$ cat src/rtl/regfile_wr_arbiter.sv
// regfile_wr_arbiter: shares the register file's single write port between
// the pipeline writeback (P, fixed priority) and a long-latency writeback
// source (S) that is buffered in a DEPTH-entry FIFO. A starvation guard
// stalls P for one cycle when the FIFO head has been blocked MAX_WAIT cycles.
// Optional feature macro: REGARB_BYPASS_EN (same-cycle S write when the FIFO
// is empty and P leaves the port free).
module regfile_wr_arbiter #(
  parameter int unsigned DEPTH    = 4,
  parameter int unsigned MAX_WAIT = 8
) (
  input  logic                     i_clk,
  input  logic                     i_rst_n,
  input  logic                     i_p_wren,
  input  logic [4:0]               i_p_addr,
  input  logic [31:0]              i_p_data,
  output logic                     o_p_stall,
  input  logic                     i_s_valid,
  input  logic [4:0]               i_s_addr,
  input  logic [31:0]              i_s_data,
  output logic                     o_s_ready,
  output logic                     o_rd_wren,
  output logic [4:0]               o_rd_addr,
  output logic [31:0]              o_rd_data,
  output logic [$clog2(DEPTH):0]   o_fifo_cnt
);

  localparam int unsigned PW = $clog2(DEPTH);
  localparam int unsigned CW = PW + 1;
  localparam int unsigned WW = $clog2(MAX_WAIT + 1);
  localparam logic [CW-1:0] FULL_CNT = CW'(DEPTH);
  localparam logic [WW-1:0] WAIT_LIM = WW'(MAX_WAIT);

  typedef enum logic [1:0] {
    ST_IDLE  = 2'd0,
    ST_WAIT  = 2'd1,
    ST_FORCE = 2'd2
  } state_t;

  state_t          state, state_n;
  logic [WW-1:0]   wait_cnt, wait_n;
  logic            stall_q;

  logic [4:0]      addr_q [DEPTH];
  logic [31:0]     data_q [DEPTH];
  logic [PW-1:0]   wr_ptr, rd_ptr;
  logic [CW-1:0]   cnt, cnt_n;

  logic            fifo_empty, fifo_full;
  logic [4:0]      head_addr;
  logic [31:0]     head_data;
  logic            p_uses, head_grant, collide, head_blocked;
  logic            pop, push, bypass, s_ready;

  assign fifo_empty = (cnt == '0);
  assign fifo_full  = (cnt == FULL_CNT);
  assign head_addr  = addr_q[rd_ptr];
  assign head_data  = data_q[rd_ptr];

  // P owns the port unless it targets x0 or is being force-stalled; outputs
  // are additionally held quiet while reset is asserted.
  assign p_uses       = i_rst_n & i_p_wren & (i_p_addr != '0) & ~stall_q;
  assign head_grant   = ~fifo_empty & ~p_uses;
  assign collide      = p_uses & ~fifo_empty & (head_addr == i_p_addr);
  assign head_blocked = p_uses & ~fifo_empty & ~collide;
  assign pop          = head_grant | collide;

`ifdef REGARB_BYPASS_EN
  assign bypass = i_rst_n & i_s_valid & fifo_empty & ~p_uses;
`else
  assign bypass = 1'b0;
`endif

  // A pop frees a slot in the same cycle, so a full FIFO can still accept.
  assign s_ready = i_rst_n & (~fifo_full | pop);
  assign push    = i_s_valid & s_ready & ~bypass;

  assign o_s_ready  = s_ready;
  assign o_p_stall  = stall_q;
  assign o_fifo_cnt = cnt;

  // Write-port mux: P first, then FIFO head (x0 heads drop silently), then bypass.
  always_comb begin
    o_rd_wren = 1'b0;
    o_rd_addr = '0;
    o_rd_data = '0;
    if (p_uses) begin
      o_rd_wren = 1'b1;
      o_rd_addr = i_p_addr;
      o_rd_data = i_p_data;
    end else if (head_grant) begin
      if (head_addr != '0) begin
        o_rd_wren = 1'b1;
        o_rd_addr = head_addr;
        o_rd_data = head_data;
      end
    end else if (bypass && (i_s_addr != '0)) begin
      o_rd_wren = 1'b1;
      o_rd_addr = i_s_addr;
      o_rd_data = i_s_data;
    end
  end

  // Next occupancy from push/pop.
  always_comb begin
    cnt_n = cnt;
    case ({push, pop})
      2'b10:   cnt_n = cnt + 1'b1;
      2'b01:   cnt_n = cnt - 1'b1;
      default: cnt_n = cnt;
    endcase
  end

  // FIFO pointers and occupancy.
  always_ff @(posedge i_clk or negedge i_rst_n) begin
    if (!i_rst_n) begin
      wr_ptr <= '0;
      rd_ptr <= '0;
      cnt    <= '0;
    end else begin
      if (push) wr_ptr <= wr_ptr + 1'b1;
      if (pop)  rd_ptr <= rd_ptr + 1'b1;
      cnt <= cnt_n;
    end
  end

  // FIFO storage; contents are meaningless while cnt is zero, so no reset.
  always_ff @(posedge i_clk) begin
    if (push) begin
      addr_q[wr_ptr] <= i_s_addr;
      data_q[wr_ptr] <= i_s_data;
    end
  end

  // Starvation-guard next-state: count cycles the head is blocked by P.
  always_comb begin
    state_n = state;
    wait_n  = wait_cnt;
    case (state)
      ST_IDLE: begin
        wait_n = '0;
        if (cnt_n != '0) state_n = ST_WAIT;
      end
      ST_WAIT: begin
        if (head_blocked) begin
          wait_n = wait_cnt + 1'b1;
          if (wait_n == WAIT_LIM) state_n = ST_FORCE;
        end else begin
          if (pop) wait_n = '0;
          state_n = (cnt_n != '0) ? ST_WAIT : ST_IDLE;
        end
      end
      ST_FORCE: begin
        wait_n  = '0;
        state_n = (cnt_n != '0) ? ST_WAIT : ST_IDLE;
      end
      default: begin
        wait_n  = '0;
        state_n = ST_IDLE;
      end
    endcase
  end

  // FSM state, wait counter and the Moore stall output.
  always_ff @(posedge i_clk or negedge i_rst_n) begin
    if (!i_rst_n) begin
      state    <= ST_IDLE;
      wait_cnt <= '0;
      stall_q  <= 1'b0;
    end else begin
      state    <= state_n;
      wait_cnt <= wait_n;
      stall_q  <= (state_n == ST_FORCE);
    end
  end

endmodule

$ cat config.mk
export PLATFORM = asap7
export DESIGN_NAME = regfile_wr_arbiter
export DESIGN_NICKNAME = d
export VERILOG_FILES = /design/src/rtl/regfile_wr_arbiter.sv
export SDC_FILE = /design/constraint.sdc
export NUM_CORES = 1
export LEC_CHECK = 0
export ABC_CLOCK_PERIOD_IN_PS = 620
export BUFFER_PORTS_ARGS = -buffer_cell BUFx2_ASAP7_75t_R
export CAP_MARGIN = 20
export CORE_UTILIZATION = 40
export CORNER = BC
export DETAILED_ROUTE_END_ITERATION = 16
export PLACE_DENSITY = 0.69
export SYNTH_ARGS = -nofsm -noshare
export SYNTH_HDL_FRONTEND = slang
export SYNTH_SLANG_ARGS = --single-unit
export TNS_END_PERCENT = 30
$ cat constraint.sdc
# times in ps, capacitances in fF
create_clock -name i_clk -period 620 [get_ports i_clk]
set_input_delay 31 -clock i_clk [delete_from_list [all_inputs] [get_ports i_clk]]
set_output_delay 31 -clock i_clk [all_outputs]
set_load 10 [all_outputs]
==> impl_metrics.toml, run 1 <==
[yosys]
synth_async_sr_flop_share_pct = 8.075
syn_avg_cell_area_sq_um = 0.1350
ys_warn_count = 1
synth_top_area_share_pct = 36.65
yosysMostFrequentCell = "NAND2x1"
synth_cells = 872
synth_area_sq_um = 117.7
ys_seq_area_share_pct = 40.84
netlist_top_cells_count = "NAND2x1 (192), OA21x2 (149), DFFHQNx1 (148)"
synth_top_cell_by_area = "DFFHQNx1"
ys_types = 33
ys.flop_type = "DFFHQNx1"
ys_ff_latch = 161
ys_top_cells_by_area = "DFFHQNx1 (37%), NAND2x1 (14%), OA21x2 (13%)"

[routing]
routedWlPerCell_um = 1.979
first_pass_iters = 4
drt_iter0_markers = 236
wl_um = 2333
routed_via_density = 7.055
postRouteAntennaNets = 0
drcViolationCount = 0
vias = 8318

[power]
seqPwrFrac_pct = 33.4
peakVddDrop_mv = 6.023
p_int_mw = 1.618
p_leak_nw = 79.57
finalPower_mw = 2.662
p_sw_share_pct = 39.19
combPwrFrac_pct = 52.5
pwr-share-clk_pct = 14.1
p_sw_mw = 1.043
p_per_area_mw_per_mm2 = 19730

[layout]
seq_area_sq_um = 48.08
nNetsFinal = 1120
instances_no_fill = 1179
multi_input_area_sq_um = 59.27
post-route-util_pct = 46.34
area_growth_pct = 14.59
fillers = 1502
n_antenna_cell = 0
drive_above_1_share_pct = 46.34

[die]
num_io_pins = 121
initial_core_util_pct = 40.44
core_area_sq_um = 291.2
die_area_sq_um = 367.0
rows = 63
die_h_um = 19.16
dieWidth_um = 19.16

[timing]
finalSetupTns_ps = 0
tightest_slew_ps = 206.6
setup_violations = 0
max_freq_mhz = 2145
finClkSkew_ps = 4.466
min_period_ps = 466.2
period_share_pct = 75.20
maxSlewViolCount = 0
hold_violations = 0
fin_ws_ps = 153.8
maxSlewHeadroom_pct = 35.43
rsz0062_at_grt = "no"

[clock_tree]
cts_sinks = 161
clk_pin_slew_ps = 12
clockBufferDepth = 2
hold_buffers = 76
cts_resized = 0
clk_latency_ps = 63
root_buffer = "BUFx4"
cts-buffers-inserted = 17
htreeDepth = 4
cts_tree = "done"
cts_setup_buffers = 0

[setup_path]
worstSetupEndpointType = "output port"
cp.arrival_ps = 435
critical_path_class = "register to output port"
cp_max_fo = 33
start_kind = "register"
crit_required_ps = 589

[hold_path]
hp-class = "input port to async pin"

[place]
place_congestion = 0.5256
dp_cells = 1072
pre_cts_ws_ps = 157.7
port_buffers = 120
dpl.hpwl_um = 1476

[grt]
grt_pass1_vias = 7534
grt_usage_pct = 7.787
grt_start_max_net_pins = 55
grt_pass1_wl_um = 3697
grt_remaining_overflow = 0

[status]
status = "complete, no violations"

[flow_run]
cap_violations = 0
==> cells by family after synthesis <==
kind of cell	share of synthesized area (%)
AO/OA/AOI/OAI	29.00
buffers and inverters	8.791
XOR/XNOR	1.362
other	0.03715
AND/OR/NAND/NOR	19.97
flip-flops	40.84
==> placed cells by master, fill, tap and decap left out, drive strengths merged, types with 5 or more instances in the layout <==
| cell type | count |
|---|---|
| NAND2 | 193 |
| OA211 | 39 |
| AND3 | 6 |
| OR3 | 5 |
| TIEHI | 13 |
| AO32 | 40 |
| AO21 | 42 |
| INV | 58 |
| AND2 | 6 |
| XNOR2 | 7 |
| BUF | 231 |
| AO211 | 5 |
| OA21 | 149 |
| DFFHQN | 148 |
| DFFASRHQN | 13 |
| OR2 | 37 |
| OAI21 | 37 |
==> flip-flops by register name (all words and copies together), names as in the netlist <==
register	cells
data_q	128
addr_q	20
wait_cnt	4
o_fifo_cnt	3
rd_ptr	2
wr_ptr	2
o_p_stall	1
state	1
==> stage by stage <==
stage	hold slack, ps	area (sq um)
global placement	38.10	123.8
CTS	0.01171	134.9
global route	0.4711	134.9
detailed placement	37.91	123.8
finish	0.8987	134.9
floorplan	14.10	118.3
==> layer usage <==
| metal | global-route usage (%) | wire (um) | up-vias |
|---|---|---|---|
| M4 | 2.411 | 170 | 95 |
| M5 | 2.106 | 80 | 0 |
| M7 | 0 | 0 | - |
| M3 | 14.88 | 1078 | 383 |
| M6 | 0 | 0 | 0 |
| M2 | 18.69 | 1003 | 4534 |
| M1 | - | - | 3306 |
==> final cells by class <==
type                    count  area share (%)
repair buffers            207           11.47
well taps                 126           2.723
multi-input cells         589           43.93
clock inverters             6          0.5295
inverters                  53           1.729
flip-flops and latches    161           35.64
clock buffers              24           3.566
tie cells                  13          0.4214
==> critical path: stages (launching register included) <==
cell and delay, ps:
DFFASRHQNx1 93, INVx2 30, BUFx3 53, OAI21x1 13
AO21x1 23, OR4x1 25, OA211x2 51, AO32x1 39
BUFx2 26
==> worst paths after layout <==
path / from / endpoint / slack [ps] / cells past startpoint
max: rd_ptr[0] / o_rd_data[10] / 154 / 8
min: i_rst_n / wait_cnt[2] / 0.9 / 3
max reg2reg: rd_ptr[0] / data_q[1][5] / 162 / 10
min reg2reg: wait_cnt[3] / o_p_stall / 42 / 1
max in group asynchronous: i_rst_n / rd_ptr[0] / 603 / 3
min in group i_clk: i_s_data[4] / data_q[1][4] / 9 / 4
==> power by group through the flow <==
stage	clock (mW)	sequential [mW]	combinational (mW)
after floorplan	0	0.880	1.27
after global placement	0	0.903	1.38
after detailed placement	0	0.901	1.39
after CTS	0.379	0.890	1.40
after global routing	0.391	0.901	1.45
final	0.375	0.889	1.40
Power figures use the tool's default switching activity.
==> run 2: changes to the inputs <==
Settings changed: ABC_CLOCK_PERIOD_IN_PS 620 to 430.
Clock period 620 ps to 430 ps, I/O delays scaled along.
==> impl_metrics.toml, run 2 (same netlist as run 1, synthesis figures left out) <==
[die]
die_area_sq_um = 367.0
num_io_pins = 121
die_h_um = 19.16
rows = 63
core_area_sq_um = 291.2
initial_core_util_pct = 40.44
dieWidth_um = 19.16

[clock_tree]
clk_latency_ps = 64
root_buffer = "BUFx4"
cts_resized = 0
htreeDepth = 4
clk_pin_slew_ps = 13
cts_tree = "done"
cts_sinks = 161
cts-buffers-inserted = 17
clockBufferDepth = 2

[setup_path]
slowest_stage = "DFFASRHQNx1"
startpoint = "rd_ptr[0]"
worst-path-buf-inv = 3
crit_chain = "INVx2, BUFx3, OAI21x1, AO21x1, OR4x1, OA211x2, AO32x1, BUFx2"
start_kind = "register"
cp.arrival_ps = 383
cp_max_fo = 33
r2r-start = "rd_ptr[0]"
worstSetupEndpointType = "output port"
cpPeakStageDelay_ps = 69
critPathTopFamily = "compound AO/OA/AOI/OAI gates"
critical_path_class = "register to output port"
crit_required_ps = 409

[timing]
fin_hold_ws_ps = 2.233
finClkSkew_ps = 5.670
maxSlewHeadroom_pct = 64.05
setup_violations = 0
max_freq_mhz = 2470
maxSlewViolCount = 0
rsz0062_at_grt = "no"
period_share_pct = 94.16
tightest_slew_ps = 115.0
fin_ws_ps = 25.09
finalSetupTns_ps = 0
min_period_ps = 404.9
hold_violations = 0

[routing]
vias = 8527
drt_iter0_markers = 147
wl_m3_um = 1139
postRouteAntennaNets = 0
first_pass_iters = 4
drt-m2-wl_um = 1026
routedWlPerCell_um = 1.945
wl_m4_um = 164
maxUsedRoutingLayer = "M5"
wl_um = 2406
drcViolationCount = 0
routed_via_density = 6.893

[place]
place_congestion = 0.5410
pre_cts_ws_ps = 56.98
dpl.hpwl_um = 1568
port_buffers = 120
dp_cells = 1080
place_area_sq_um = 124.6

[grt]
grt_start_max_net_pins = 76
grt_remaining_overflow = 0
grt_pass1_vias = 7923
grt_usage_pct = 8.065
grt_pass1_wl_um = 3823

[hold_path]
hp-class = "input port to register"
hp-start = "i_s_data[21]"

[layout]
largest_register_ffs = 128
final_common_cell = "BUFx2"
area_growth_pct = 18.39
regMostFlops = "data_q"
final_area_sq_um = 139.4
post-route-util_pct = 47.87
final_cell_mix = "BUFx2 (247), NAND2x1 (192), OA21x2 (149)"
n_antenna_cell = 0
drive_above_1_share_pct = 49.14
reg_top3 = "data_q (128), addr_q (20), wait_cnt (4)"
instances_no_fill = 1237
nNetsFinal = 1177

[power]
p_per_area_mw_per_mm2 = 27970
peakVddDrop_mv = 7.462
p_leak_nw = 83.03
finalPower_mw = 3.899

[flow_run]
cap_violations = 0

[status]
status = "complete, no violations"
-- run 2: cell count changes in the layout (fill, tap and decap cells not counted), sizes merged --
| cell | previous run | this run |
|---|---|---|
| INV | 58 | 61 |
| BUF | 231 | 286 |
-- run 2: repair_timing --
| action | in CTS | in global routing |
|---|---|---|
| setup buffers | 0 | 0 |
| hold buffers | 112 | 14 |
| endpoints found under the hold margin | 161 | 42 |
-- run 2: where the power goes --
part	leakage [nW]	switching (mW)	internal [mW]	total [mW]
clock	5.02	0.232	0.314	0.546
combinational	55.4	1.08	0.998	2.08
sequential	22.6	0.222	1.05	1.27
-- run 2: area by class of cell --
cell class | count | area, sq um
Sequential cell | 161 | 48.08
Clock inverter | 9 | 1.035
Multi-Input combinational cell | 589 | 59.27
Inverter | 53 | 2.333
Clock buffer | 22 | 4.578
Fill cell | 1499 | 151.8
Tie cell | 13 | 0.5686
Tap cell | 126 | 3.674
Timing Repair Buffer | 264 | 19.86
-- run 2: worst paths after layout --
check                           endpoint  depth (start not counted)  slack [ps]
max                        o_rd_data[11]                          8          25
min                        data_q[0][21]                          4           2
max reg2reg                data_q[1][27]                         11          41
min reg2reg                    o_p_stall                          1          41
max in group asynchronous      wr_ptr[0]                          5         398
min in group asynchronous      o_p_stall                          5          14
-- run 2: worst min-delay path: stages --
cell and delay (ps):
BUFx2 11, BUFx2 12, BUFx2 15, OA21x2 17
-- run 2: routing by layer --
metal	GRT usage (%)	vias up
M7	0	-
M4	2.207	90
M5	2.319	0
M2	19.05	4642
M3	15.79	374
M6	0	0
M1	-	3421
==> run 3: changes to the inputs <==
Settings changed: HOLD_SLACK_MARGIN set to 5.0.
==> impl_metrics.toml, run 3 (same netlist as run 1, synthesis figures left out) <==
[layout]
regMostFlops = "data_q"
reg_top3 = "data_q (128), addr_q (20), wait_cnt (4)"
final_cell_mix = "BUFx2 (273), NAND2x1 (192), OA21x2 (149)"
n_antenna_cell = 0
instances_no_fill = 1263
largest_register_ffs = 128
final_common_cell = "BUFx2"
drive_above_1_share_pct = 50.31
area_growth_pct = 20.00
nNetsFinal = 1203

[grt]
grt_pass1_wl_um = 3886
grt_start_max_net_pins = 76
grt_usage_pct = 8.179
grt_remaining_overflow = 0
grt_pass1_vias = 8101

[timing]
tightest_slew_ps = 114.4
rsz0062_at_grt = "no"
fin_ws_ps = 25.85
hold_violations = 0
min_period_ps = 404.2
finClkSkew_ps = 5.422
period_share_pct = 93.99
finalSetupTns_ps = 0
maxSlewHeadroom_pct = 64.24
max_freq_mhz = 2474
setup_violations = 0
maxSlewViolCount = 0

[die]
die_h_um = 19.16
die_area_sq_um = 367.0
core_area_sq_um = 291.2
initial_core_util_pct = 40.44
rows = 63
dieWidth_um = 19.16
num_io_pins = 121

[power]
combPwrFrac_pct = 53.7
seqPwrFrac_pct = 32.4
pwr-share-clk_pct = 13.9
p_leak_nw = 84.36
p_sw_share_pct = 39.22
p_sw_mw = 1.544
p_int_mw = 2.393
finalPower_mw = 3.936
p_per_area_mw_per_mm2 = 27860
peakVddDrop_mv = 7.480

[clock_tree]
cts_sinks = 161
htreeDepth = 4
clockBufferDepth = 2
root_buffer = "BUFx4"
clk_latency_ps = 64
cts_setup_buffers = 0
clk_pin_slew_ps = 14
cts-buffers-inserted = 17
cts_tree = "done"

[place]
pre_cts_ws_ps = 56.98
dpl.hpwl_um = 1568
dp_cells = 1080
port_buffers = 120
place_congestion = 0.5410

[setup_path]
start_kind = "register"
crit_required_ps = 409
cp_max_fo = 33
worstSetupEndpointType = "output port"
cp.arrival_ps = 383
critical_path_class = "register to output port"

[routing]
routed_via_density = 6.892
postRouteAntennaNets = 0
wl_um = 2429
vias = 8705
first_pass_iters = 3
drcViolationCount = 0
drt_iter0_markers = 132
routedWlPerCell_um = 1.923

[flow_run]
cap_violations = 0

[status]
status = "complete, no violations"

[hold_path]
hp-class = "input port to register"
-- run 3: layout make-up --
class | count | area (sq um)
Clock inverter | 9 | 1.035
Tie cell | 13 | 0.5686
Fill cell | 1491 | 149.9
Sequential cell | 161 | 48.08
Timing Repair Buffer | 290 | 21.75
Inverter | 53 | 2.333
Tap cell | 126 | 3.674
Multi-Input combinational cell | 589 | 59.27
Clock buffer | 22 | 4.578
-- run 3: power groups by stage --
| stage | Clock (mW) | Sequential, mW | Combinational, mW |
|---|---|---|---|
| floorplan | 0 | 1.27 | 1.83 |
| global placement | 0 | 1.29 | 2.01 |
| detailed placement | 0 | 1.29 | 2.02 |
| CTS | 0.552 | 1.28 | 2.12 |
| global route | 0.568 | 1.29 | 2.20 |
| finish | 0.547 | 1.27 | 2.11 |
-- run 3: path summary, 6_finish.rpt --
path,from,to,slack [ps],cells past startpoint
hold reg to reg,wait_cnt[3],o_p_stall,41,1
setup / recovery,rd_ptr[0],o_rd_data[10],26,8
min in group asynchronous,i_rst_n,o_p_stall,14,5
hold / removal,i_s_data[5],data_q[0][5],11,5
max in group asynchronous,i_rst_n,wr_ptr[0],399,5
setup reg to reg,rd_ptr[0],data_q[1][27],42,11
-- run 3: metrics by stage --
step	hold WS [ps]	area, sq um	utilization, %
floorplan	4.597	118.3	-
global placement	28.25	124.6	42.79
detailed placement	28.40	124.6	42.79
CTS	9.450	141.3	48.53
global route	7.465	141.3	48.53
finish	10.96	141.3	48.53
-- run 3: critical path: stages (launching register included) --
cell         delay, ps
DFFASRHQNx1         69
INVx2               24
BUFx3               37
OAI21x1             13
AO21x1              22
OR4x1               24
OA211x2             54
AO32x1              38
BUFx2               25
-- run 3: metal layers --
metal | routed length (um) | GRT usage (%) | up-vias | part of all wire (%)
M7 | 0 | 0 | - | 0
M1 | - | - | 3473 | -
M5 | 77 | 2.353 | 0 | 3.2
M6 | 0 | 0 | 0 | 0
M4 | 162 | 2.164 | 90 | 6.7
M2 | 1034 | 19.15 | 4781 | 43
M3 | 1156 | 16.21 | 361 | 48
-- run 3: repair_timing --
action	CTS	global route
resized for setup	0	0
hold buffers	152	0
hold endpoints to repair	161	0
